**config.mk**
```make
export PLATFORM = asap7
export DESIGN_NAME = apb_cmd_queue
export DESIGN_NICKNAME = d
export VERILOG_FILES = /design/src/rtl/apb_pkg.sv /design/src/rtl/apb_sync_fifo.sv /design/src/rtl/apb_cmd_queue.sv
export SDC_FILE = /design/constraint.sdc
export NUM_CORES = 1
export LEC_CHECK = 0
export BUFFER_PORTS_ARGS = -buffer_cell BUFx2_ASAP7_75t_R
export CAP_MARGIN = 20
export CELL_PAD_IN_SITES_DETAIL_PLACEMENT = 1
export CELL_PAD_IN_SITES_GLOBAL_PLACEMENT = 1
export CORE_ASPECT_RATIO = 0.9
export CORE_MARGIN = 1.5
export CORE_UTILIZATION = 25
export CORNER = TC
export CTS_CLUSTER_SIZE = 25
export DETAILED_ROUTE_END_ITERATION = 8
export PLACE_DENSITY_LB_ADDON = 0.15
export SLEW_MARGIN = 10
export SYNTH_ARGS = -nofsm -noshare
export SYNTH_HDL_FRONTEND = slang
export SYNTH_HIERARCHICAL = 1
export SYNTH_MINIMUM_KEEP_SIZE = 0
export SYNTH_SLANG_ARGS = --single-unit
```
**constraint.sdc**
```tcl
# times in ps, capacitances in fF
create_clock -name clk -period 410 [get_ports clk]
set_input_delay 0 -clock clk [delete_from_list [all_inputs] [get_ports clk]]
set_output_delay 0 -clock clk [all_outputs]
set_load 2 [all_outputs]
```
**src/rtl/apb_pkg.sv**
```systemverilog
// Shared types and architecture defaults for the APB command queue.
// The width macros may be supplied on the command line; otherwise the defaults below apply.
`ifndef ADDR_WIDTH
`define ADDR_WIDTH 32
`endif
`ifndef DATA_WIDTH
`define DATA_WIDTH 32
`endif
`ifndef STRB_SIZE
`define STRB_SIZE 2
`endif

package apb_pkg;

  localparam int unsigned AddrW        = `ADDR_WIDTH;
  localparam int unsigned DataW        = `DATA_WIDTH;
  localparam int unsigned StrbW        = `STRB_SIZE;
  localparam int unsigned DepthDefault = 4;

  localparam logic [StrbW-1:0] StrbByte = StrbW'(0);
  localparam logic [StrbW-1:0] StrbHalf = StrbW'(1);
  localparam logic [StrbW-1:0] StrbWord = StrbW'(2);

  typedef struct packed {
    logic             wr;
    logic [1:0]       dsel;
    logic [StrbW-1:0] strb;
    logic [AddrW-1:0] addr;
    logic [DataW-1:0] wdata;
  } req_t;

  typedef enum logic [1:0] {
    StIdle,
    StBusy,
    StResp
  } state_e;

endpackage

```
**src/rtl/apb_sync_fifo.sv**
```systemverilog
// Synchronous FIFO with power-of-two depth; read data is the current head, shown combinationally.
module apb_sync_fifo #(
  parameter int unsigned WIDTH = 8,
  parameter int unsigned DEPTH = 4,
  localparam int unsigned PtrW = $clog2(DEPTH),
  localparam int unsigned LvlW = PtrW + 1
) (
  input  logic             clk,
  input  logic             rst,
  input  logic             push,
  input  logic [WIDTH-1:0] wdata,
  input  logic             pop,
  output logic [WIDTH-1:0] rdata,
  output logic [LvlW-1:0]  level
);

  localparam logic [LvlW-1:0] Full = LvlW'(DEPTH);

  logic [WIDTH-1:0] mem [DEPTH];
  logic [PtrW-1:0]  wptr_q, rptr_q;
  logic [LvlW-1:0]  level_q;
  logic             do_push, do_pop;

  // Guard internally too, so a push at full can never overwrite the head.
  assign do_push = push && (level_q < Full);
  assign do_pop  = pop && (level_q != '0);

  always_ff @(posedge clk) begin
    if (do_push) begin
      mem[wptr_q] <= wdata;
    end
  end

  always_ff @(posedge clk) begin
    if (rst) begin
      wptr_q  <= '0;
      rptr_q  <= '0;
      level_q <= '0;
    end else begin
      if (do_push) wptr_q <= wptr_q + PtrW'(1);
      if (do_pop)  rptr_q <= rptr_q + PtrW'(1);
      if (do_push && !do_pop) begin
        level_q <= level_q + LvlW'(1);
      end else if (do_pop && !do_push) begin
        level_q <= level_q - LvlW'(1);
      end
    end
  end

  assign rdata = mem[rptr_q];
  assign level = level_q;

endmodule

```
**src/rtl/apb_cmd_queue.sv**
```systemverilog
// Queues CPU requests and feeds them one at a time to an APB master, returning one response each.
module apb_cmd_queue
  import apb_pkg::*;
#(
  parameter int unsigned ADDR_WIDTH = AddrW,
  parameter int unsigned DATA_WIDTH = DataW,
  parameter int unsigned STRB_SIZE  = StrbW,
  parameter int unsigned DEPTH      = DepthDefault,
  localparam int unsigned LvlW      = $clog2(DEPTH) + 1
) (
  input  logic                  clk,
  input  logic                  rst,
  input  logic                  req_valid,
  output logic                  req_ready,
  input  logic                  req_wr,
  input  logic [1:0]            req_dsel,
  input  logic [STRB_SIZE-1:0]  req_strb,
  input  logic [ADDR_WIDTH-1:0] req_addr,
  input  logic [DATA_WIDTH-1:0] req_wdata,
  output logic                  trnsfr,
  output logic                  wr,
  output logic [1:0]            dsel,
  output logic [STRB_SIZE-1:0]  strb,
  output logic [ADDR_WIDTH-1:0] address,
  output logic [DATA_WIDTH-1:0] data_in,
  input  logic                  xfer_done,
  input  logic [DATA_WIDTH-1:0] xfer_rdata,
  input  logic                  xfer_err,
  output logic                  rsp_valid,
  input  logic                  rsp_ready,
  output logic                  rsp_wr,
  output logic [DATA_WIDTH-1:0] rsp_rdata,
  output logic                  rsp_err,
  output logic [LvlW-1:0]       level
);

  localparam int unsigned     ReqW = 1 + 2 + STRB_SIZE + ADDR_WIDTH + DATA_WIDTH;
  localparam logic [LvlW-1:0] Full = LvlW'(DEPTH);

  state_e state_q, state_d;
  logic   fifo_push, fifo_pop, capture_rsp;

  logic [ReqW-1:0] fifo_rdata;
  logic [LvlW-1:0] fifo_level;

  logic                  wr_q;
  logic [1:0]            dsel_q;
  logic [STRB_SIZE-1:0]  strb_q;
  logic [ADDR_WIDTH-1:0] addr_q;
  logic [DATA_WIDTH-1:0] wdata_q;
  logic                  rsp_wr_q, rsp_err_q;
  logic [DATA_WIDTH-1:0] rsp_rdata_q;

  // Ready depends on occupancy only, so a pop never lets a same-cycle push in at full.
  assign req_ready = (fifo_level < Full);
  assign fifo_push = req_valid && req_ready;

  apb_sync_fifo #(
    .WIDTH(ReqW),
    .DEPTH(DEPTH)
  ) u_fifo (
    .clk  (clk),
    .rst  (rst),
    .push (fifo_push),
    .wdata({req_wr, req_dsel, req_strb, req_addr, req_wdata}),
    .pop  (fifo_pop),
    .rdata(fifo_rdata),
    .level(fifo_level)
  );

  always_comb begin
    state_d     = state_q;
    fifo_pop    = 1'b0;
    capture_rsp = 1'b0;
    unique case (state_q)
      StIdle: begin
        if (fifo_level != '0) begin
          fifo_pop = 1'b1;
          state_d  = StBusy;
        end
      end
      StBusy: begin
        if (xfer_done) begin
          capture_rsp = 1'b1;
          state_d     = StResp;
        end
      end
      StResp: begin
        if (rsp_ready) begin
          if (fifo_level != '0) begin
            fifo_pop = 1'b1;
            state_d  = StBusy;
          end else begin
            state_d = StIdle;
          end
        end
      end
      default: state_d = StIdle;
    endcase
  end

  always_ff @(posedge clk) begin
    if (rst) begin
      state_q     <= StIdle;
      wr_q        <= 1'b0;
      dsel_q      <= '0;
      strb_q      <= '0;
      addr_q      <= '0;
      wdata_q     <= '0;
      rsp_wr_q    <= 1'b0;
      rsp_rdata_q <= '0;
      rsp_err_q   <= 1'b0;
    end else begin
      state_q <= state_d;
      if (fifo_pop) begin
        {wr_q, dsel_q, strb_q, addr_q, wdata_q} <= fifo_rdata;
      end
      if (capture_rsp) begin
        rsp_wr_q    <= wr_q;
        rsp_rdata_q <= wr_q ? '0 : xfer_rdata;
        rsp_err_q   <= xfer_err;
      end
    end
  end

  assign trnsfr    = (state_q == StBusy);
  assign rsp_valid = (state_q == StResp);
  assign wr        = wr_q;
  assign dsel      = dsel_q;
  assign strb      = strb_q;
  assign address   = addr_q;
  assign data_in   = wdata_q;
  assign rsp_wr    = rsp_wr_q;
  assign rsp_rdata = rsp_rdata_q;
  assign rsp_err   = rsp_err_q;
  assign level     = fifo_level;

endmodule

```
=== Yosys cells after proc, flatten, opt, wreduce, memory -nomap -nowiden ===
Memory sizes are Yosys's and may differ from the RTL's. A register that Yosys moved wholly into a read port is not among the register bits.
Cells that the tools add are included.

* Bits in registers: 43
* Memory bits (writable): 276
* Logic and storage cells: 44
* Memories kept: 1

{| class="wikitable"
|+ Memory list
! memory !! words !! width !! rd ports !! clocked after Yosys merged registers in !! write ports !! RTL line !! text
|-
| u_fifo.mem || 4 || 69 || 1 || 1 || 1 || apb_sync_fifo.sv:19 || <nowiki>logic [WIDTH-1:0] mem [DEPTH];</nowiki>
|}

* Add/sub/neg operators: 4
* $lt $le $gt $ge: 1
* Equal/unequal tests: 5
* Multiplexer cells: 15
* Reductions and logical operators: 11

{| class="wikitable"
|+ Operators with widths
! cell !! number
|-
| $mux W32 || 1
|-
| $mux W1 || 7
|-
| $mux W2 || 3
|-
| $mux W3 || 2
|-
| $ne A2 B1 Y1 const B || 3
|-
| $pmux W2 S3 || 1
|-
| $logic_and A1 B1 Y1 || 5
|-
| $add A2 B1 Y2 const B || 2
|-
| $add A3 B1 Y3 const B || 1
|-
| $lt A3 B3 Y1 const B || 1
|-
| $reduce_and A3 Y1 || 1
|-
| $reduce_bool A3 Y1 || 1
|-
| $sub A3 B1 Y3 const B || 1
|-
| $eq A2 B1 Y1 const B || 1
|-
| $eq A2 B2 Y1 const B || 1
|-
| $logic_not A1 Y1 || 2
|-
| $logic_not A2 Y1 || 1
|-
| $pmux W1 S2 || 1
|-
| $reduce_bool A2 Y1 || 1
|}

=== Depth between registers and ports, before layout ===
Gate-level depths: netlist (run 1).

* Word-level depth: 8
* Mapped depth: 16
* Mapped depth without buffers: 13

=== Cells and area by module ===
Netlist (run 1), hierarchy kept.

{| class="wikitable"
|+ Modules (own cells, without submodules)
! module !! instances !! cells each !! area each (sq um) !! seq. area each (sq um)
|-
| apb_sync_fifo || 1 || 1474 || 187.105 || 83.106
|-
| apb_cmd_queue || 1 || 524 || 70.290 || 30.618
|}

=== Worst setup path after synthesis (run 1) ===
Ideal clock, no wire load.

* Kind: flip-flop to flip-flop
* From: reg u_fifo.level_q[2], in the netlist u_fifo/level[2]
* To: reg u_fifo.level_q[2], in the netlist u_fifo/level[2]
* Arrival time: 419.4 ps
* Slack: -27.4 ps
* Stages on the path, launching flop included: 16
* Buffers on the path: 3
* Clock period less this slack: 437.4 ps
* Path through: DFFHQNx1 -> BUFx6f -> INVx1 -> OR3x1 -> BUFx2 -> NAND2x2 -> BUFx6f -> INVx1 -> INVx1 -> OR2x2 -> AND3x1 -> INVx1 -> FAx1 -> AND4x1 -> AO21x1 -> OA21x2

* Word-level cells in the longest chain between the ends: 8
* Elaborated cells on any way between the ends: 17

{| class="wikitable"
|+ RTL lines
! item !! RTL line !! text
|-
| start, declared || apb_sync_fifo.sv:21 || <nowiki>logic [LvlW-1:0] level_q;</nowiki>
|-
| start signal, assigned || apb_sync_fifo.sv:43 || <nowiki>level_q <= level_q + LvlW'(1);</nowiki>
|-
| start signal, assigned || apb_sync_fifo.sv:45 || <nowiki>level_q <= level_q - LvlW'(1);</nowiki>
|-
| $reduce_bool A3 Y1 (*) || apb_cmd_queue.sv:77, apb_cmd_queue.sv:90 ||
|-
| $mux W1 (*) || apb_cmd_queue.sv:77, apb_cmd_queue.sv:90 ||
|-
| $mux W1 || apb_cmd_queue.sv:89 || <nowiki>if (rsp_ready) begin</nowiki>
|-
| $pmux W1 S2 (*) || apb_cmd_queue.sv:75 || <nowiki>unique case (state_q)</nowiki>
|-
| via fifo_pop || apb_cmd_queue.sv:41 || <nowiki>logic fifo_push, fifo_pop, capture_rsp;</nowiki>
|-
| $logic_and A1 B1 Y1 (*) || apb_sync_fifo.sv:26 || <nowiki>assign do_pop = pop && (level_q != '0);</nowiki>
|-
| $logic_not A1 Y1 || apb_sync_fifo.sv:42 || <nowiki>if (do_push && !do_pop) begin</nowiki>
|-
| $logic_and A1 B1 Y1 || apb_sync_fifo.sv:42 ||
|-
| $mux W3 or $reduce_bool A2 Y1 (tied branches) || n/a ||
|}

The timed path passes the listed nets; every way through them passes the cells marked *. The select of a mux whose other input is x is not followed.
A chain may end at the register's enable or synchronous reset.

=== Worst setup path after layout (run 1) ===
* From: reg u_fifo.level_q[1], in the netlist u_fifo/level[1]
* To: reg u_fifo.level_q[1], in the netlist u_fifo/level[1]

The elaborated chain is that of the path after synthesis.

==> flow_metrics.py, run 1 <==
metrics = {
    "run_status": {
        "status": "finished, final reports clean",
    },
    "route": {
        "dr.pass1.iters": 4,
        "vias_per_cell": 6.52,
        "drt-m2-wl_mm": 3.21,
        "drcViolationCount": 0,
        "wirelength_mm": 6.82,
        "wire_per_inst_microns": 2.30,
        "m4_length_microns": 319,
        "ant_nets": 0,
        "first_iter_violations": 334,
        "highest_layer": "M5",
        "vias": 19300,
        "m3WireLength_mm": 3.10,
    },
    "power": {
        "p_per_area_nw_per_um2": 18700,
        "clockPowerShare": 0.162,
        "p_leak_nw": 280,
        "sw_frac_of_total": 0.332,
        "switchingPower_w": 0.00199,
        "ir_drop_mv": 8.00,
        "p_int_w": 0.00401,
        "pwr-share-comb": 0.439,
        "seqPwrFrac": 0.400,
    },
    "finish": {
        "final.fill_count": 5839,
        "layout.nets": 2774,
        "drive_above_1_share": 0.429,
        "layout_common_cells": "BUFx2 (778), AO21x1 (416), DFFHQNx1 (388)",
        "diodes": 0,
        "syn2layout_area_growth_pct": 24.7,
        "fin_cells": 2964,
        "final_common_cell": "BUFx2",
    },
    "clock_tree": {
        "htreeDepth": 1,
        "insertion_delay_ps": 97,
        "cts_tree": "built",
        "cts-root-buf": "BUFx8",
        "path_clk_slew_ps": 19,
        "post_cts_resized": 0,
        "cts_sinks": 390,
        "cts_buffers": 25,
        "cts.path.max_buffers": 3,
    },
    "floorplan": {
        "die_x_microns": 36.8,
        "start_util": 0.252,
        "ios": 216,
        "core_sq_um": 1020,
        "fp.dieH_microns": 33.4,
        "die_area_sq_um": 1230,
        "rows": 112,
    },
    "worst_setup_path": {
        "crit_path_end_kind": "flop",
        "r2r_slack_ps": 34,
        "cp-start-kind": "flop",
        "required_ps": 495,
        "worstPathMaxFanout": 4,
        "crit_type": "reg -> reg",
        "crit_arrival_ps": 461,
    },
    "global_route": {
        "grt.total_usage": 0.0649,
        "grt_pass1_wl_mm": 10.3,
        "grt_max_degree": 101,
        "overflow": 0,
        "grt_pass1_vias": 19100,
    },
    "synth": {
        "synth_cells": 1998,
        "syn_avg_cell_area_sq_um": 0.129,
        "syn_area_sq_um": 257,
        "yosysWarnings": 33,
        "ys_seq_elements": 390,
        "syn-num-nets": 2106,
        "synth.distinct_cells": 29,
        "seq_area_frac_synth": 0.442,
    },
    "sta": {
        "grt_setup_unrepaired": "false",
        "fin_tns_setup_ps": 0,
        "hold_violations": 0,
        "setup_viol": 0,
        "hold_ws_ps": 10.2,
        "skew_ps": 10.6,
        "fin_crit_ps": 376,
        "relSlewSlack": 0.312,
        "fmax_mhz": 2660,
        "slew_viol_final": 0,
        "tightest_slew_ps": 220,
        "finalCritPeriodShare": 0.916,
    },
    "flow_run": {
        "maxCapViolCount": 0,
    },
    "placement": {
        "gp_congestion": 0.516,
        "placed_cells": 2359,
        "port_buffers": 215,
        "dp.final_hpwl_mm": 4.03,
    },
    "min_path": {
        "hold_path.class": "in -> reg",
    },
}
-- kinds of logic (layout without fill, tap and decap cells) --
family	count (synthesis)	count (layout)	share of synthesized area
flip-flops	390	390	0.442
AND/OR/NAND/NOR	481	481	0.168
buffers and inverters	424	1109	0.111
AO/OA/AOI/OAI	700	700	0.277
adder cells (fa/ha/maj)	1	1	0.000793
XOR/XNOR	2	2	0.00125
-- repair_timing --
action / CTS / global route
hold endpoints to repair: 322 / 32
hold buffers: 484 / 77
setup buffers: 0 / 0
-- sequential cells by signal, indices dropped and copies added (netlist names), named ones only --
name,flops
u_fifo/rptr_q,2
wr,1
u_fifo/mem,276
rsp_err,1
u_fifo/level,3
rsp_rdata,32
address,32
u_fifo/wptr_q,2
state_q,2
data_in,32
strb,2
rsp_wr,1
dsel,2
-- layer usage --
metal | up-vias | GRT usage
M1 | 7920 | -
M2 | 10700 | 0.162
M3 | 557 | 0.128
M4 | 143 | 0.0125
M5 | 0 | 0.0120
M6 | 0 | 0
M7 | - | 0
-- critical path: stages, from the launching register on --
cell	delay (ps)
DFFHQNx1	65
INVx1	31
OR3x1	45
NAND2x2	16
INVx2	14
INVx2	13
OR2x2	23
AND3x1	25
INVx1	12
FAx1	50
OR3x1	37
AOI21x1	13
BUFx2	20
-- layout make-up --
type / instances / area (sq um) / share of cell area
Tap cell: 281 / 8.19 / 0.0255
Sequential cell: 390 / 114 / 0.354
Clock inverter: 8 / 1.43 / 0.00445
Multi-Input combinational cell: 1184 / 115 / 0.359
Inverter: 260 / 11.5 / 0.0358
Timing Repair Buffer: 805 / 60.9 / 0.190
Clock buffer: 36 / 10.1 / 0.0314
-- metrics by stage --
stage,total power (W),utilization,worst slack (ps),area [sq um]
4_1_cts,0.00604,0.309,41.2,315
3_3_place_gp,0.00484,0.263,50.5,269
3_5_place_dp,0.00487,0.263,49.6,269
5_1_grt,0.00626,0.314,23.3,321
6_report,0.00600,0.314,34.5,321
2_1_floorplan,0.00460,-,2.64,257
-- worst paths after layout --
check                                                  start                           end  cells past startpoint
worst min-delay path                            req_wdata[9]    u_fifo/mem[2][9]$_DFFE_PP_                      7
worst max-delay path            u_fifo/level[1]$_SDFFE_PP0P_  u_fifo/level[1]$_SDFFE_PP0P_                     12
worst max register to register  u_fifo/level[1]$_SDFFE_PP0P_  u_fifo/level[1]$_SDFFE_PP0P_                     12
worst min register to register   u_fifo/mem[1][32]$_DFFE_PP_   u_fifo/mem[1][32]$_DFFE_PP_                      2
-- Yosys cell counts, drive strengths merged --
| cell | n | share of area |
|---|---|---|
| AO31 | 1 | 0.00091 |
| XNOR2 | 1 | 0.00062 |
| OR2 | 2 | 0.00068 |
| OAI21 | 2 | 0.00091 |
| BUF | 164 | 0.067 |
| AND3 | 7 | 0.0024 |
| NOR2 | 277 | 0.094 |
| AOI21 | 2 | 0.00091 |
| INV | 260 | 0.044 |
| AND5 | 32 | 0.015 |
| OA31 | 32 | 0.027 |
| NAND2 | 142 | 0.049 |
| OR3 | 6 | 0.0021 |
| AO21 | 416 | 0.14 |
| OA211 | 141 | 0.064 |
| FA | 1 | 0.00079 |
| AND4 | 7 | 0.0028 |
| AND2 | 6 | 0.0020 |
| DFFHQN | 390 | 0.44 |
| XOR2 | 1 | 0.00062 |
| OA21 | 106 | 0.042 |
| OR4 | 2 | 0.00079 |
-- power groups by stage --
stage / Sequential, W / Combinational [W] / Clock, W
3_5_place_dp: 0.00244 / 0.00243 / 0
3_3_place_gp: 0.00244 / 0.00240 / 0
4_1_cts: 0.00240 / 0.00264 / 0.000994
6_report: 0.00240 / 0.00263 / 0.000969
5_1_grt: 0.00243 / 0.00280 / 0.00103
2_1_floorplan: 0.00241 / 0.00218 / 0
No activity file was read; power rests on OpenSTA's default activity.
==> run 2: changes to the inputs <==
--- a/config.mk
+++ b/config.mk
@@ -15,7 +15,7 @@
 export CORNER = TC
 export CTS_CLUSTER_SIZE = 25
 export DETAILED_ROUTE_END_ITERATION = 8
-export PLACE_DENSITY_LB_ADDON = 0.15
+export PLACE_DENSITY = 0.62
 export SLEW_MARGIN = 10
 export SYNTH_ARGS = -nofsm -noshare
 export SYNTH_HDL_FRONTEND = slang
==> run 2 against run 1 <==
  * Final area shrank 0.15%
  * Die area is the same
  * Non-clock buffer count grew 7
  * Clock-buffer cell count is the same
  * Clock power shrank 6.3%
  * Fmax shrank 1.5%
  * Combinational power is essentially flat
  * Largest cell class unchanged
==> flow_metrics.py, run 2 (synthesis results as in run 1) <==
metrics = {
    "run_status": {
        "status": "finished, final reports clean",
    },
    "power": {
        "p_leak_nw": 280,
        "ir_drop_mv": 5.85,
        "p_per_area_nw_per_um2": 18600,
    },
    "clock_tree": {
        "path_clk_slew_ps": 17,
        "cts.path.max_buffers": 3,
        "cts_tree": "built",
        "insertion_delay_ps": 96,
        "htreeDepth": 1,
        "cts_buffers": 24,
        "cts_sinks": 390,
        "cts-root-buf": "BUFx8",
        "post_cts_resized": 0,
    },
    "floorplan": {
        "fp.dieH_microns": 33.4,
        "core_sq_um": 1020,
        "die_area_sq_um": 1230,
        "die_x_microns": 36.8,
        "ios": 216,
        "rows": 112,
        "start_util": 0.252,
    },
    "route": {
        "drcViolationCount": 0,
        "first_iter_violations": 406,
        "wire_per_inst_microns": 2.35,
        "ant_nets": 0,
        "vias": 19500,
        "dr.pass1.iters": 4,
        "wirelength_mm": 6.97,
        "vias_per_cell": 6.57,
    },
    "worst_setup_path": {
        "required_ps": 410,
        "worst-r2r-cell-count": 13,
        "crit_arrival_ps": 381,
        "worst_path_largest_cell_delay_ps": 58,
        "path_cells": "BUFx3 > INVx1 > BUFx3 > AND2x2 > BUFx2",
        "crit_type": "reg -> out",
        "critPathSlowestCell": "BUFx3",
        "r2r_slack_ps": 29,
        "crit_path_frequent_cell": "BUFx3",
        "worstPathMaxFanout": 36,
        "r2r-end": "u_fifo/level[2]$_SDFFE_PP0P_",
        "crit_path_end_kind": "output pin",
        "regToRegStartpoint": "u_fifo/level[1]$_SDFFE_PP0P_",
        "cp-start-kind": "flop",
        "startpoint": "state_q[1]$_SDFFE_PP0P_",
    },
    "global_route": {
        "grt_pass1_vias": 19000,
        "grt_pass1_wl_mm": 10.3,
        "grt.total_usage": 0.0644,
        "grt_max_degree": 91,
        "overflow": 0,
    },
    "finish": {
        "final_common_cell": "BUFx2",
        "fin_area_sq_um": 320,
        "diodes": 0,
        "largest_reg_flops": 276,
        "postLayoutCoreUtil": 0.314,
        "syn2layout_area_growth_pct": 24.5,
        "layout_common_cells": "BUFx2 (780), AO21x1 (416), DFFHQNx1 (388)",
        "layout.nets": 2780,
        "drive_above_1_share": 0.431,
        "top_register": "u_fifo/mem",
    },
    "sta": {
        "setup_viol": 0,
        "slew_viol_final": 0,
        "tightest_slew_ps": 209,
        "grt_setup_unrepaired": "false",
        "fin_tns_setup_ps": 0,
        "fin_crit_ps": 381,
        "finalCritPeriodShare": 0.930,
        "fmax_mhz": 2620,
        "hold_violations": 0,
        "relSlewSlack": 0.346,
        "skew_ps": 9.44,
    },
    "min_path": {
        "hold_end": "u_fifo/mem[0][43]$_DFFE_PP_",
        "hold_depth": 6,
        "worstHoldStart": "req_addr[11]",
        "hold_path.class": "in -> reg",
    },
    "placement": {
        "dp.final_hpwl_mm": 4.04,
        "placed_area_sq_um": 269,
        "port_buffers": 215,
        "gp_congestion": 0.528,
    },
    "flow_run": {
        "maxCapViolCount": 0,
    },
}
## run 2: cell count changes in the layout (fill, tap and decap cells not counted), sizes merged
cell     before  now
INV         265  266
BUF         841  848
CKINVDC       3    1
## run 2: per-layer routing
layer / track usage / vias up / routed length (microns)
M7: 0 / - / 0
M6: 0 / 0 / 0
M5: 0.0102 / 0 / 182
M4: 0.0193 / 131 / 493
M3: 0.129 / 698 / 3260
M2: 0.154 / 10800 / 3030
M1: - / 7932 / -
## run 2: timing repair
action,CTS,global route
setup buffers,0,0
hold buffers,484,76
hold endpoints to repair,321,25
## run 2: where the power goes
part | total, W | switching, W | internal, W
combinational | 0.00265 | 0.00122 | 0.00143
clock | 0.000908 | 0.000422 | 0.000485
sequential | 0.00240 | 0.000344 | 0.00206
## run 2: worst max-delay path by stage
stage,to,slack [ps],cells past startpoint
4_1_cts,u_fifo/level[2]$_SDFFE_PP0P_,31,13
6_report,rsp_valid,29,5
2_1_floorplan,u_fifo/level[2]$_SDFFE_PP0P_,3,15
3_3_place_gp,u_fifo/level[2]$_SDFFE_PP0P_,49,12
5_1_grt,rsp_valid,12,5
3_5_place_dp,u_fifo/level[2]$_SDFFE_PP0P_,39,13
## run 2: stage by stage
stage,power [W],cells,worst slack [ps],hold slack (ps)
floorplan,0.00460,1998,2.64,-5.29
global placement,0.00483,2365,49.0,26.8
detailed placement,0.00487,2365,39.5,26.9
CTS,0.00597,2892,31.4,-56.6
global route,0.00620,2970,12.1,1.27
finish,0.00596,2970,28.6,7.43
## run 2: area by class of cell
cell class	instances	area (sq um)
Clock buffer	36	9.37
Clock inverter	7	0.846
Fill cell	5736	702
Inverter	260	11.5
Multi-Input combinational cell	1184	115
Sequential cell	390	114
Tap cell	281	8.19
Timing Repair Buffer	812	61.7
## run 2: critical path, delay by kind of cell, from the launching register on
family	cells	cell delay [ps]
flip-flops	1	54
AND/OR/NAND/NOR	1	45
buffers and inverters	4	162
==> run 3: changes to the inputs <==
--- a/config.mk
+++ b/config.mk
@@ -15,6 +15,7 @@
 export CORNER = TC
 export CTS_CLUSTER_SIZE = 25
 export DETAILED_ROUTE_END_ITERATION = 8
+export HOLD_SLACK_MARGIN = 8.0
 export PLACE_DENSITY = 0.62
 export SLEW_MARGIN = 10
 export SYNTH_ARGS = -nofsm -noshare
==> run 3 against run 2 <==
  * Clock power hardly changed
  * Register-to-register slack hardly changed
  * Via count is 1.8% higher
==> flow_metrics.py, run 3 (synthesis results as in run 1) <==
metrics = {
    "run_status": {
        "status": "finished, final reports clean",
    },
    "clock_tree": {
        "cts_sinks": 390,
        "insertion_delay_ps": 96,
        "cts_post_setup_buffers_inserted": 0,
        "cts.path.max_buffers": 3,
        "cts-root-buf": "BUFx8",
        "path_clk_slew_ps": 20,
        "post_cts_resized": 0,
        "cts_buffers": 24,
        "cts_tree": "built",
        "htreeDepth": 1,
    },
    "route": {
        "first_iter_violations": 447,
        "ant_nets": 0,
        "drcViolationCount": 0,
        "vias": 19900,
        "wire_per_inst_microns": 2.34,
        "wirelength_mm": 7.05,
        "vias_per_cell": 6.59,
        "dr.pass1.iters": 4,
    },
    "global_route": {
        "grt_pass1_vias": 19000,
        "grt.total_usage": 0.0643,
        "grt_max_degree": 91,
        "overflow": 0,
        "grt_pass1_wl_mm": 10.3,
    },
    "sta": {
        "tightest_slew_ps": 210,
        "hold_violations": 0,
        "finalCritPeriodShare": 0.935,
        "slew_viol_final": 0,
        "relSlewSlack": 0.344,
        "skew_ps": 9.64,
        "fin_tns_setup_ps": 0,
        "fin_crit_ps": 383,
        "setup_viol": 0,
        "grt_setup_unrepaired": "false",
        "fmax_mhz": 2610,
    },
    "worst_setup_path": {
        "crit_arrival_ps": 383,
        "worst_path_largest_cell_delay_ps": 57,
        "worstPathMaxFanout": 36,
        "critPathSlowestCell": "BUFx3",
        "crit_path_frequent_cell": "BUFx3",
        "critical_path.top_delay_family": "buffers and inverters",
        "crit_type": "reg -> out",
        "crit_path_end_kind": "output pin",
        "critPathBufInv": 4,
        "required_ps": 410,
        "path_cells": "BUFx3 > INVx1 > BUFx3 > AND2x2 > BUFx2",
        "cp-start-kind": "flop",
    },
    "power": {
        "clockPowerShare": 0.152,
        "ir_drop_mv": 5.87,
        "p_int_w": 0.00398,
        "p_leak_nw": 283,
        "seqPwrFrac": 0.402,
        "switchingPower_w": 0.00199,
        "pwr-share-comb": 0.446,
        "fin_total_pwr_w": 0.00598,
        "sw_frac_of_total": 0.334,
        "p_per_area_nw_per_um2": 18500,
    },
    "placement": {
        "gp_congestion": 0.528,
        "dp.final_hpwl_mm": 4.04,
        "port_buffers": 215,
    },
    "finish": {
        "final_common_cell": "BUFx2",
        "layout.nets": 2823,
        "top_register": "u_fifo/mem",
        "final.fill_count": 5812,
        "largest_reg_flops": 276,
        "drive_above_1_share": 0.440,
        "multiInputGateArea_sq_um": 115,
        "syn2layout_area_growth_pct": 25.7,
        "diodes": 0,
        "register_area_sq_um": 114,
        "layout_common_cells": "BUFx2 (823), AO21x1 (416), DFFHQNx1 (388)",
    },
    "floorplan": {
        "rows": 112,
        "die_x_microns": 36.8,
        "ios": 216,
        "core_sq_um": 1020,
        "die_area_sq_um": 1230,
        "start_util": 0.252,
        "fp.dieH_microns": 33.4,
    },
    "flow_run": {
        "maxCapViolCount": 0,
    },
    "min_path": {
        "hold_path.class": "in -> reg",
    },
}
[run 3: metrics by stage]
stage               setup WS (ps)  utilization  std cells  area [sq um]  hold slack, ps
floorplan                    2.64            -       1998           257           -5.29
global placement             49.0        0.263       2365           269            26.8
detailed placement           39.5        0.263       2365           269            26.9
CTS                          31.4        0.307       2891           314           -57.2
global route                 12.7        0.317       3013           324            8.01
finish                       26.6        0.317       3013           324            14.4
[run 3: path summary, 6_finish.rpt]
| check | startpoint | end | slack [ps] | cells after the start |
|---|---|---|---|---|
| setup / recovery | state_q[1]$_SDFFE_PP0P_ | rsp_valid | 27 | 5 |
| hold / removal | req_addr[26] | u_fifo/mem[1][58]$_DFFE_PP_ | 14 | 7 |
| setup reg to reg | u_fifo/level[1]$_SDFFE_PP0P_ | u_fifo/level[2]$_SDFFE_PP0P_ | 29 | 13 |
| hold reg to reg | u_fifo/mem[1][55]$_DFFE_PP_ | u_fifo/mem[1][55]$_DFFE_PP_ | 68 | 2 |
[run 3: timing repair]
| action | in CTS | in global routing |
|---|---|---|
| endpoints found under the hold margin | 322 | 38 |
| setup endpoints to repair | 0 | 0 |
| hold buffers | 483 | 120 |
[run 3: worst reg2reg max path, stage delays in order, from the launching register on]
cell	delay, ps
DFFHQNx1	66
INVx1	32
OR3x1	45
NAND2x2	17
INVx2	15
INVx2	13
OR2x2	24
AND3x1	26
INVx1	13
FAx1	30
INVx1	20
OA21x2	28
AO21x1	22
OA21x2	23
[run 3: power by group through the flow]
| stage | logic [W] | registers (W) | clock network [W] |
|---|---|---|---|
| after floorplan | 0.00218 | 0.00241 | 0 |
| after global placement | 0.00239 | 0.00244 | 0 |
| after detailed placement | 0.00242 | 0.00245 | 0 |
| after CTS | 0.00263 | 0.00241 | 0.000925 |
| after global routing | 0.00282 | 0.00243 | 0.000960 |
| final | 0.00266 | 0.00240 | 0.000907 |
[run 3: final cells by class]
type | count | share of cell area
sequential | 390 | 0.352
clock buffer | 36 | 0.0290
multi-input combinational | 1184 | 0.356
inverter | 260 | 0.0355
clock inverter | 7 | 0.00261
timing repair buffer | 855 | 0.200
tap | 281 | 0.0253
[run 3: routing by layer]
metal  up-vias  wire length (microns)  GRT usage
M2       10900                   3040      0.155
M1        8018                      -          -
M7           -                      0          0
M4         133                    528     0.0187
M3         761                   3300      0.128
M5           0                    185     0.0106
M6           0                      0          0
